===== src/rtl/sr_latch_driver.sv =====
// Drives the S/R inputs of an external SR latch with fixed-width, non-overlapping
// pulses, then reads the latch output back and flags mismatches.
`timescale 1ns/1ps

module sr_latch_driver #(
  parameter int unsigned PULSE_CYCLES = 2,
  parameter int unsigned GUARD_CYCLES = 1
) (
  input  logic       clk,
  input  logic       reset,
  input  logic       cmd_valid,
  input  logic       cmd_set,
  output logic       cmd_ready,
  output logic       S,
  output logic       R,
  input  logic       Q,
  output logic       busy,
  output logic       done,
  output logic       err,
  output logic [7:0] err_cnt
);

  localparam int unsigned CNT_W   = 8;
  localparam int unsigned ECNT_W  = 8;
  localparam logic [ECNT_W-1:0] ECNT_MAX = '1;

  typedef enum logic [1:0] {
    IDLE  = 2'd0,
    PULSE = 2'd1,
    GUARD = 2'd2,
    CHECK = 2'd3
  } state_t;

  state_t              state;
  state_t              state_n;
  logic [CNT_W-1:0]    cnt;
  logic [CNT_W-1:0]    cnt_n;
  logic                set_q;
  logic                set_n;

  logic                ready_n;
  logic                s_n;
  logic                r_n;
  logic                busy_n;
  logic                done_n;
  logic                err_n;
  logic [ECNT_W-1:0]   err_cnt_n;

  // State, counter and registered outputs.
  always_ff @(posedge clk) begin
    if (reset) begin
      state     <= IDLE;
      cnt       <= '0;
      set_q     <= 1'b0;
      cmd_ready <= 1'b1;
      S         <= 1'b0;
      R         <= 1'b0;
      busy      <= 1'b0;
      done      <= 1'b0;
      err       <= 1'b0;
      err_cnt   <= '0;
    end else begin
      state     <= state_n;
      cnt       <= cnt_n;
      set_q     <= set_n;
      cmd_ready <= ready_n;
      S         <= s_n;
      R         <= r_n;
      busy      <= busy_n;
      done      <= done_n;
      err       <= err_n;
      err_cnt   <= err_cnt_n;
    end
  end

  // Next state and the output values for the cycle after this edge.
  always_comb begin
    state_n   = state;
    cnt_n     = cnt;
    set_n     = set_q;
    ready_n   = 1'b0;
    s_n       = 1'b0;
    r_n       = 1'b0;
    busy_n    = 1'b1;
    done_n    = 1'b0;
    err_n     = 1'b0;
    err_cnt_n = err_cnt;

    case (state)
      IDLE: begin
        busy_n  = 1'b0;
        ready_n = 1'b1;
        if (cmd_valid) begin
          state_n = PULSE;
          cnt_n   = CNT_W'(PULSE_CYCLES - 1);
          set_n   = cmd_set;
          s_n     = cmd_set;
          r_n     = ~cmd_set;
          busy_n  = 1'b1;
          ready_n = 1'b0;
        end
      end

      PULSE: begin
        if (cnt == '0) begin
          state_n = GUARD;
          cnt_n   = CNT_W'(GUARD_CYCLES - 1);
        end else begin
          cnt_n = CNT_W'(cnt - 1'b1);
          s_n   = set_q;
          r_n   = ~set_q;
        end
      end

      // Q is only looked at on the edge that ends the last guard cycle.
      GUARD: begin
        if (cnt == '0) begin
          state_n = CHECK;
          done_n  = 1'b1;
          err_n   = (Q != set_q);
          if (err_n && (err_cnt != ECNT_MAX)) begin
            err_cnt_n = ECNT_W'(err_cnt + 1'b1);
          end
        end else begin
          cnt_n = CNT_W'(cnt - 1'b1);
        end
      end

      CHECK: begin
        state_n = IDLE;
        busy_n  = 1'b0;
        ready_n = 1'b1;
      end

      default: begin
        state_n = IDLE;
        busy_n  = 1'b0;
        ready_n = 1'b1;
      end
    endcase
  end

endmodule

===== config.mk =====
export PLATFORM = ihp-sg13g2
export DESIGN_NAME = sr_latch_driver
export DESIGN_NICKNAME = d
export VERILOG_FILES = /design/src/rtl/sr_latch_driver.sv
export SDC_FILE = /design/constraint.sdc
export NUM_CORES = 1
export LEC_CHECK = 0
export ABC_CLOCK_PERIOD_IN_PS = 2300
export CORE_MARGIN = 17
export CORE_UTILIZATION = 39
export CTS_CLUSTER_SIZE = 4
export DETAILED_ROUTE_END_ITERATION = 8
export DONT_BUFFER_PORTS = 1
export HOLD_SLACK_MARGIN = 0.02
export SLEW_MARGIN = 20
export SYNTH_ARGS = -nofsm -noshare
export SYNTH_HDL_FRONTEND = slang
export SYNTH_SLANG_ARGS = --single-unit

===== constraint.sdc =====
create_clock -name clk -period 2.3 [get_ports clk]
set_input_delay 0.115 -clock clk [delete_from_list [all_inputs] [get_ports clk]]
set_output_delay 0.115 -clock clk [all_outputs]
set_load 0.01 [all_outputs]

==> results of run 1 <==
==> cell usage in the layout (no fill, tap or decap) <==
master          n
nand2_1         8
nand4_1         2
buf_4           5
nor4_1          2
or4_2           1
inv_1          14
and4_1          1
o21ai_1         7
buf_1           5
xor2_1          1
and2_1          3
or3_1           1
dlygate4sd3_1   2
xnor2_1         3
a21o_1          2
nand2b_1        4
or3_2           1
nor3_2          1
mux2_1          1
tiehi          25
nand3b_1        1
a21oi_1        10
nor2b_1         3
nor3_1         15
nand2b_2        1
nand3_1         3
or2_1           4
nor4_2          2
nor2_1         24
a221oi_1        2
and3_1          2
a22oi_1         5
dfrbpq_1       25
or4_1           2
==> routing by layer <==
| layer | GRT usage | routed length (um) | vias to the layer above |
|---|---|---|---|
| Metal4 | 0.00302 | 158 | 0 |
| Metal5 | 0 | 0 | - |
| Metal1 | - | - | 597 |
| Metal3 | 0.0691 | 1650 | 32 |
| Metal2 | 0.132 | 2420 | 490 |
==> power groups by stage <==
stage,logic (uW),clock network [uW],registers (uW)
finish,376,184,734
global route,420,215,739
CTS,367,194,733
detailed placement,361,0,743
global placement,360,0,741
floorplan,306,0,727
==> sequential cells by signal, indices dropped and copies added, names as in the netlist <==
name,flops
R,1
busy,1
state,2
err,1
cmd_ready,1
S,1
err_cnt,8
done,1
set_q,1
cnt,8
==> synth_stat cells (all sizes together) (2+ instances only) <==
master,n,area (um2)
a221oi,2,29.0
or4,3,45.4
a21oi,10,90.7
nor3,16,152
nand4,2,21.8
nand2b,5,50.8
o21ai,7,63.5
inv,11,59.9
nand2,8,58.1
nand3,3,27.2
nor4,4,65.3
or3,2,27.2
or2,4,36.3
a21o,2,25.4
buf,5,47.2
and3,2,25.4
a22oi,5,54.2
dfrbpq,25,1220
nor2b,3,27.2
and2,3,27.2
xnor2,3,43.5
nor2,24,174
==> through the flow <==
step | worst slack, ps | area [um2]
4_1_cts | 890 | 2700
3_3_place_gp | 985 | 2590
3_5_place_dp | 922 | 2590
2_1_floorplan | 1260 | 2620
6_report | 865 | 2730
5_1_grt | 697 | 2730
==> worst max-delay path: stages, from the launching register on <==
cell and delay [ps]:
dfrbpq_1 240, nor4_2 190, nand4_1 410, nor3_2 240
and4_1 210, nor3_1 40
==> timing repair <==
action                                 CTS  global route
hold buffers                             1             1
resized for setup                        0             0
setup buffers                            0             0
endpoints found under the hold margin   16             1
==> kinds of logic (layout without fill, tap and decap cells) <==
group                     after synthesis  count (layout)
and+or+nand+nor                        81              81
AOI/OAI and AO/OA                      26              26
other                                   1              25
xor gates and xnor gates                4               4
DFF                                    25              25
muxes                                   1               1
buffers and inverters                  16              26
==> how the worst min path moves through the flow <==
stage	from	end	slack [ps]
after global routing	reset	state[0]	30
after CTS	cmd_set	set_q	20
final	reset	cnt[7]	40
after global placement	reset	set_q	180
after detailed placement	reset	err_cnt[7]	190
after floorplan	cmd_set	set_q	220
==> final cells by class <==
class / instances / area [um2] / share of cell area
sequential: 25 / 1220 / 0.449
multi-input combinational: 112 / 1100 / 0.405
tie: 25 / 181 / 0.0665
clock buffer: 5 / 72.6 / 0.0266
timing repair buffer: 7 / 68.9 / 0.0253
inverter: 11 / 59.9 / 0.0219
clock inverter: 3 / 16.3 / 0.00598
==> flow_summary.json, run 1 <==
{
  "dieArea_um2": 12800,
  "grt-ovfl-total": 0,
  "reg2reg_slack_ps": 860,
  "n_antenna_cell": 0,
  "intPower_uw": 926,
  "yosys_warnings": 1,
  "ys_seq_area_frac": 0.501,
  "r2r_start": "cnt[3]",
  "period_needed_ps": 1440,
  "p_total_uw": 1290,
  "outcome": "completed",
  "mappedNetlistArea_um2": 2440,
  "grt_max_degree": 17,
  "clockRootBuffer": "buf_4",
  "leakagePower_uw": 0.210,
  "fin_nets": 192,
  "final_util": 0.459,
  "setup_tns_ps": 0,
  "cts_tree": "done",
  "drv_cap": 0,
  "slew_headroom": 0.831,
  "via_per_inst": 5.95,
  "drv_slew": 0,
  "rsz0062_at_grt": "false",
  "arrival_ps": 1520,
  "period_share": 0.624,
  "port_buffers": 0,
  "die_h_um": 113,
  "synth_cell_types": 34,
  "ant_nets": 0,
  "antenna_found_initial": 0,
  "startpoint_type": "flip-flop",
  "path_clk_slew_ps": 50,
  "routed_wl_um": 4220,
  "hp-class": "in -> reg",
  "synth_compound_area_frac": 0.108,
  "pwr-share-comb": 0.291,
  "tap_cells": 0,
  "final_cells": 188,
  "r2r-end": "err_cnt[6]",
  "syn_area_per_cell_um2": 15.9,
  "clk_latency_ps": 200,
  "synth_xor_area_frac": 0.0238,
  "synthSimpleGateAreaFrac": 0.313,
  "yosys-mux-area-fraction": 0.00742,
  "fillers": 361,
  "syn_inst": 154,
  "synth-main-ff-cell": "dfrbpq_1",
  "switchingPower_uw": 367,
  "hpwl_um": 3030,
  "ys_ff_latch": 25,
  "worstSetupStartpoint": "cnt[3]",
  "initial_core_util": 0.411,
  "crit_fanout": 8,
  "hold_viol_final": 0,
  "vias": 1119,
  "max_slew.worst_pin.slew_ps": 423,
  "p_sw_frac": 0.284,
  "endpoint": "err_cnt[6]",
  "io_pins": 19,
  "drive_gt1_frac": 0.0585,
  "drv_fanout": 0,
  "peakVddDrop_v": 0.00252,
  "first_iter_violations": 159,
  "pwr-share-seq": 0.567,
  "cts_buffers": 5,
  "synth_comb_area_leader": "simple AND/OR/NAND/NOR gates",
  "clock_power_share": 0.142,
  "clock_path_buffers": 2,
  "dp_cells": 176,
  "grt_pass1_vias": 1101,
  "p_per_area_nw_per_um2": 474,
  "routedWlPerCell_um": 22.5,
  "max_freq_ghz": 0.697,
  "htree_levels": 2,
  "die_w_um": 113,
  "std_cell_rows": 20,
  "coreArea_um2": 5950,
  "grt_pass1_wl_um": 6890,
  "finClkSkew_ps": 7.83,
  "routabilityCongestion": 0.436,
  "drt-pass1-iter-count": 4,
  "area_delta_synth_final_pct": 11.7,
  "cp.required_ps": 2380,
  "worst_setup_path_end_kind": "flip-flop",
  "hold_depth": 2,
  "grt_usage": 0.0489,
  "cts_num_sinks": 25,
  "rr_worst_depth": 5,
  "finalSetupViolCount": 0,
  "worstSetupPathType": "reg -> reg",
  "drc_errors": 0,
  "hold_slack_ps": 41.4
}
Power figures use the tool's default switching activity.
==> run 2: changes to the inputs <==
--- a/config.mk
+++ b/config.mk
@@ -5,7 +5,7 @@
 export SDC_FILE = /design/constraint.sdc
 export NUM_CORES = 1
 export LEC_CHECK = 0
-export ABC_CLOCK_PERIOD_IN_PS = 2300
+export ABC_CLOCK_PERIOD_IN_PS = 1500
 export CORE_MARGIN = 17
 export CORE_UTILIZATION = 39
 export CTS_CLUSTER_SIZE = 4
==> constraint.sdc (replaced) <==
create_clock -name clk -period 1.5 [get_ports clk]
set_input_delay 0.075 -clock clk [delete_from_list [all_inputs] [get_ports clk]]
set_output_delay 0.075 -clock clk [all_outputs]
set_load 0.01 [all_outputs]
==> run 2 against run 1 <==
  * Final area rose by 1.5%
  * Core utilization rose by 0.70 points
  * Sequential share of layout area is 0.68 points lower
  * Routed wire length up 3.0%
  * Critical endpoint unchanged
==> flow_summary.json, run 2 (synthesized netlist as in run 1, its figures left out) <==
{
  "routabilityCongestion": 0.436,
  "switchingPower_uw": 560,
  "top_regs": "cnt (8), err_cnt (8), state (2)",
  "hpwl_um": 3070,
  "path_delay_family": "simple AND/OR/NAND/NOR gates",
  "first_iter_violations": 143,
  "startpoint_type": "flip-flop",
  "leakagePower_uw": 0.210,
  "setup_tns_ps": 0,
  "outcome": "completed",
  "vias": 1153,
  "cts_num_sinks": 25,
  "clockRootBuffer": "buf_4",
  "crit_slowest_cell": "dfrbpq_1",
  "port_buffers": 0,
  "cpPeakStageDelay_ps": 230,
  "drv_cap": 0,
  "worstSetupStartpoint": "cnt[3]",
  "htree_levels": 2,
  "final_cells": 191,
  "arrival_ps": 1300,
  "drt-pass1-iter-count": 4,
  "worst_setup_path_end_kind": "flip-flop",
  "finClkSkew_ps": 4.59,
  "drv_slew": 0,
  "crit_cells": 6,
  "max_slew.worst_pin.slew_ps": 263,
  "clock_power_share": 0.139,
  "cts_tree": "done",
  "coreArea_um2": 5950,
  "r2r-end": "err_cnt[6]",
  "die_w_um": 113,
  "drive_gt1_frac": 0.0628,
  "crit_fanout": 8,
  "dieArea_um2": 12800,
  "pwr-share-seq": 0.570,
  "worstSetupPathType": "reg -> reg",
  "peakVddDrop_v": 0.00598,
  "tap_cells": 0,
  "reg2reg_slack_ps": 260,
  "rr_worst_depth": 6,
  "io_pins": 19,
  "std_cell_rows": 20,
  "finalSetupViolCount": 0,
  "grt_usage": 0.0491,
  "cp.required_ps": 1560,
  "path_clk_slew_ps": 50,
  "pwr-share-comb": 0.291,
  "cts_buffers": 5,
  "via_per_inst": 6.04,
  "period_needed_ps": 1240,
  "cp_cell_sequence": "nor4_2 -> nand4_1 -> buf_1 -> nor3_2 -> a21oi_1 -> nor3_1",
  "grt-ovfl-total": 0,
  "routedWlPerCell_um": 22.8,
  "grt_pass1_vias": 1046,
  "layout_common_cells": "dfrbpq_1, tiehi, nor2_1",
  "ant_nets": 0,
  "p_total_uw": 1990,
  "r2r_start": "cnt[3]",
  "hp-class": "in -> reg",
  "dp_cells": 177,
  "grt_max_degree": 18,
  "drv_fanout": 0,
  "n_antenna_cell": 0,
  "rsz0062_at_grt": "false",
  "die_h_um": 113,
  "endpoint": "err_cnt[6]",
  "period_share": 0.828,
  "hold_viol_final": 0,
  "grt_pass1_wl_um": 6750,
  "clock_path_buffers": 2,
  "clk_latency_ps": 200,
  "ctsHoldBuffers": 3,
  "drc_errors": 0,
  "crit_buf_inv": 1,
  "fin_nets": 195,
  "intPower_uw": 1430,
  "p_sw_frac": 0.282,
  "slew_headroom": 0.895,
  "max_freq_ghz": 0.805,
  "p_per_area_nw_per_um2": 717,
  "antenna_found_initial": 0,
  "area_delta_synth_final_pct": 13.4,
  "routed_wl_um": 4350,
  "initial_core_util": 0.411,
  "cts-resized-gates": 0,
  "postCtsSetupBuffers": 0
}
## run 2: routing by layer
metal | wire length [um] | track usage
Metal5 | 0 | 0
Metal4 | 198 | 0.00264
Metal3 | 1600 | 0.0622
Metal2 | 2560 | 0.142
## run 2: worst min path at each step
stage	startpoint	end	slack, ps	cells past startpoint
floorplan	cmd_set	set_q	180	2
global placement	reset	set_q	140	1
detailed placement	reset	err_cnt[7]	150	1
CTS	cmd_set	R	20	3
global route	reset	cnt[2]	30	2
finish	reset	cnt[2]	40	2
## run 2: cell type report
| class | count | area [um2] |
|---|---|---|
| Tie cell | 25 | 181 |
| Sequential cell | 25 | 1220 |
| Clock buffer | 5 | 72.6 |
| Fill cell | 352 | 3180 |
| Inverter | 11 | 59.9 |
| Multi-Input combinational cell | 112 | 1100 |
| Clock inverter | 3 | 16.3 |
| Timing Repair Buffer | 10 | 111 |
## run 2: metrics by stage
step / hold WS (ps) / util / instance area [um2] / worst slack, ps
final: 40.8 / 0.466 / 2770 / 258
after global routing: 29.5 / 0.466 / 2770 / 109
after CTS: 24.0 / 0.460 / 2740 / 252
after detailed placement: 145 / 0.437 / 2600 / 277
after global placement: 144 / 0.437 / 2600 / 321
after floorplan: 181 / - / 2620 / 463
## run 2: power by group through the flow
stage	registers [uW]	logic (uW)	clock network, uW
after detailed placement	1150	554	0
after global placement	1140	542	0
final	1130	578	276
after floorplan	1110	470	0
after global routing	1140	645	315
after CTS	1130	568	288
==> run 3: changes to the inputs <==
--- a/config.mk
+++ b/config.mk
@@ -5,7 +5,8 @@
 export SDC_FILE = /design/constraint.sdc
 export NUM_CORES = 1
 export LEC_CHECK = 0
-export ABC_CLOCK_PERIOD_IN_PS = 1500
+export ABC_AREA = 1
+export ABC_CLOCK_PERIOD_IN_PS = 1160
 export CORE_MARGIN = 17
 export CORE_UTILIZATION = 39
 export CTS_CLUSTER_SIZE = 4
==> constraint.sdc (replaced) <==
create_clock -name clk -period 1.16 [get_ports clk]
set_input_delay 0.058 -clock clk [delete_from_list [all_inputs] [get_ports clk]]
set_output_delay 0.058 -clock clk [all_outputs]
set_load 0.01 [all_outputs]
==> run 3 against run 2 <==
  * The flow now finishes with violations (negative hold slack)
  * Critical endpoint is now cnt[6]
  * Clock skew grew 2.0 ps
  * Die area fell by 2.7%
  * Synthesized cell count increased by 3.9%
==> flow_summary.json, run 3 <==
{
  "drv_fanout": 0,
  "worstSetupPathType": "reg -> reg",
  "coreArea_um2": 5840,
  "cts_num_sinks": 25,
  "grt_usage": 0.0459,
  "peakVddDrop_v": 0.0113,
  "tap_cells": 0,
  "hold_viol_final": 16,
  "clock_path_buffers": 2,
  "r2r-end": "cnt[6]",
  "drv_slew": 0,
  "setup_tns_ps": 0,
  "finClkSkew_ps": 6.59,
  "synth.most_common_cell": "nor2_1",
  "drc_errors": 0,
  "ys_ff_latch": 25,
  "via_per_inst": 5.19,
  "arrival_ps": 1240,
  "finalSetupViolCount": 0,
  "dieArea_um2": 12500,
  "std_cell_rows": 20,
  "vias": 1116,
  "grt_pass1_wl_um": 6300,
  "n_antenna_cell": 0,
  "yosys.area.top_type": "dfrbpq_1",
  "die_w_um": 112,
  "ys_seq_area_frac": 0.521,
  "first_iter_violations": 73,
  "slew_headroom": 0.934,
  "regArea_um2": 1230,
  "cp.required_ps": 1250,
  "syn_inst": 160,
  "violations": "negative hold slack",
  "routabilityCongestion": 0.436,
  "hp-class": "in -> reg",
  "fillers": 344,
  "hpwl_um": 2980,
  "max_slew.worst_pin.slew_ps": 164,
  "whs_endpoint": "cnt[3]",
  "dp_cells": 203,
  "final_common_cell": "tiehi",
  "period_share": 0.995,
  "cts_tree": "done",
  "routed_wl_um": 3860,
  "path_clk_slew_ps": 50,
  "top_regs": "cnt (8), err_cnt (8), state (2)",
  "rsz0062_at_grt": "true",
  "reg2reg_slack_ps": 6,
  "synth_cell_types": 17,
  "clk_latency_ps": 200,
  "startpoint_type": "flip-flop",
  "io_pins": 19,
  "clockRootBuffer": "buf_4",
  "synth-main-ff-cell": "dfrbpq_1",
  "drive_gt1_frac": 0.144,
  "final_cells": 215,
  "cts_buffers": 5,
  "syn_area_per_cell_um2": 14.7,
  "htree_levels": 2,
  "max_freq_ghz": 0.866,
  "r2r_start": "cnt[0]",
  "drt-pass1-iter-count": 4,
  "fin_nets": 219,
  "area_delta_synth_final_pct": 21.9,
  "min_from": "reset",
  "grt-ovfl-total": 0,
  "die_h_um": 112,
  "outcome": "complete, but fails checks",
  "worst_setup_path_end_kind": "flip-flop",
  "ctsHoldBuffers": 2,
  "final_util": 0.490,
  "layout_common_cells": "tiehi, nor2_1, dfrbpq_1",
  "synthTopCellsByArea": "dfrbpq_1, nor2_1, nand2_1",
  "multi_input_area_um2": 1040,
  "leakagePower_uw": 0.197,
  "hold_depth": 1,
  "routedWlPerCell_um": 18.0,
  "mappedNetlistArea_um2": 2350,
  "synth_top_area_frac": 0.521,
  "period_needed_ps": 1150,
  "antenna_found_initial": 0,
  "yosys_warnings": 1,
  "p_per_area_nw_per_um2": 968,
  "drv_cap": 0,
  "hold_slack_ps": -91.1,
  "rr_worst_depth": 10,
  "synthTopCellsByCount": "nor2_1, dfrbpq_1, nand2_1, inv_1, nand3_1",
  "ant_nets": 0,
  "port_buffers": 0,
  "crit_fanout": 8,
  "pre_cts_slack_ps": -46.9,
  "grt_max_degree": 17,
  "initial_core_util": 0.402,
  "grt_pass1_vias": 1089,
  "setup_ws_ps": 5.50
}
-- run 3: changes by cell type after synthesis, sizes merged, moves of 5 or more --
cell / previous run / this run
a22oi: 5 / 0
inv: 11 / 20
nand2: 8 / 23
nand3: 3 / 15
nor2: 24 / 34
nor3: 16 / 5
xnor2: 3 / 10
-- run 3: worst max-delay path by stage --
stage / cells after the start / slack, ps / to / startpoint
global route: 10 / -120 / err_cnt[5] / err_cnt[1]
detailed placement: 11 / -50 / cnt[5] / cnt[1]
CTS: 10 / 1 / err_cnt[0] / err_cnt[1]
finish: 10 / 6 / cnt[6] / cnt[0]
floorplan: 9 / -20 / cnt[6] / cnt[1]
global placement: 10 / -30 / cnt[5] / cnt[1]
-- run 3: timing repair --
item                                   in CTS  in global routing
setup endpoints to repair                  14                 20
resized for setup                           5                 12
pin swaps                                   2                 13
setup buffers                               2                  1
endpoints found under the hold margin      18                 16
-- run 3: area by class of cell --
| type | instances | share of cell area |
|---|---|---|
| Sequential cell | 25 | 0.429 |
| Clock buffer | 5 | 0.0253 |
| Timing Repair Buffer | 25 | 0.0735 |
| Clock inverter | 3 | 0.00570 |
| Inverter | 20 | 0.0393 |
| Multi-Input combinational cell | 112 | 0.364 |
| Tie cell | 25 | 0.0633 |
-- run 3: logic make-up after synthesis --
family                 Yosys count  synth area share
AND/OR/NAND/NOR                 84             0.290
XOR/XNOR                        11            0.0680
AO/OA/AOI/OAI                   17            0.0656
buffers and inverters           22            0.0525
other                            1           0.00309
flip-flops                      25             0.521
-- run 3: metal layers --
layer / vias to the layer above / track usage / share of wire / routed length (um)
Metal4: 0 / 0.000387 / 0.045 / 175
Metal1: 611 / - / - / -
Metal3: 30 / 0.0626 / 0.40 / 1540
Metal2: 475 / 0.129 / 0.56 / 2150
Metal5: - / 0 / 0 / 0
-- run 3: where the power goes --
| part | switching [uW] | internal (uW) | total (uW) |
|---|---|---|---|
| Sequential | 70.0 | 1390 | 1460 |
| Clock | 184 | 167 | 351 |
| Combinational | 543 | 416 | 960 |
| Total | 797 | 1980 | 2770 |
-- run 3: critical path, cell delays in order, from the launching register on --
cell and delay, ps:
dfrbpq_2 190, nor2_2 70, nand3_1 120, nor2b_2 70
nand3_1 110, nor2_2 150, nor2_2 70, buf_8 100
nand2_2 30, nand2b_1 50, nor2b_1 70
-- run 3: per-stage QoR --
stage / power (uW) / area [um2]
after floorplan: 2070 / 2530
after CTS: 2720 / 2830
after global placement: 2290 / 2680
final: 2770 / 2860
after global routing: 2950 / 2860
after detailed placement: 2320 / 2680
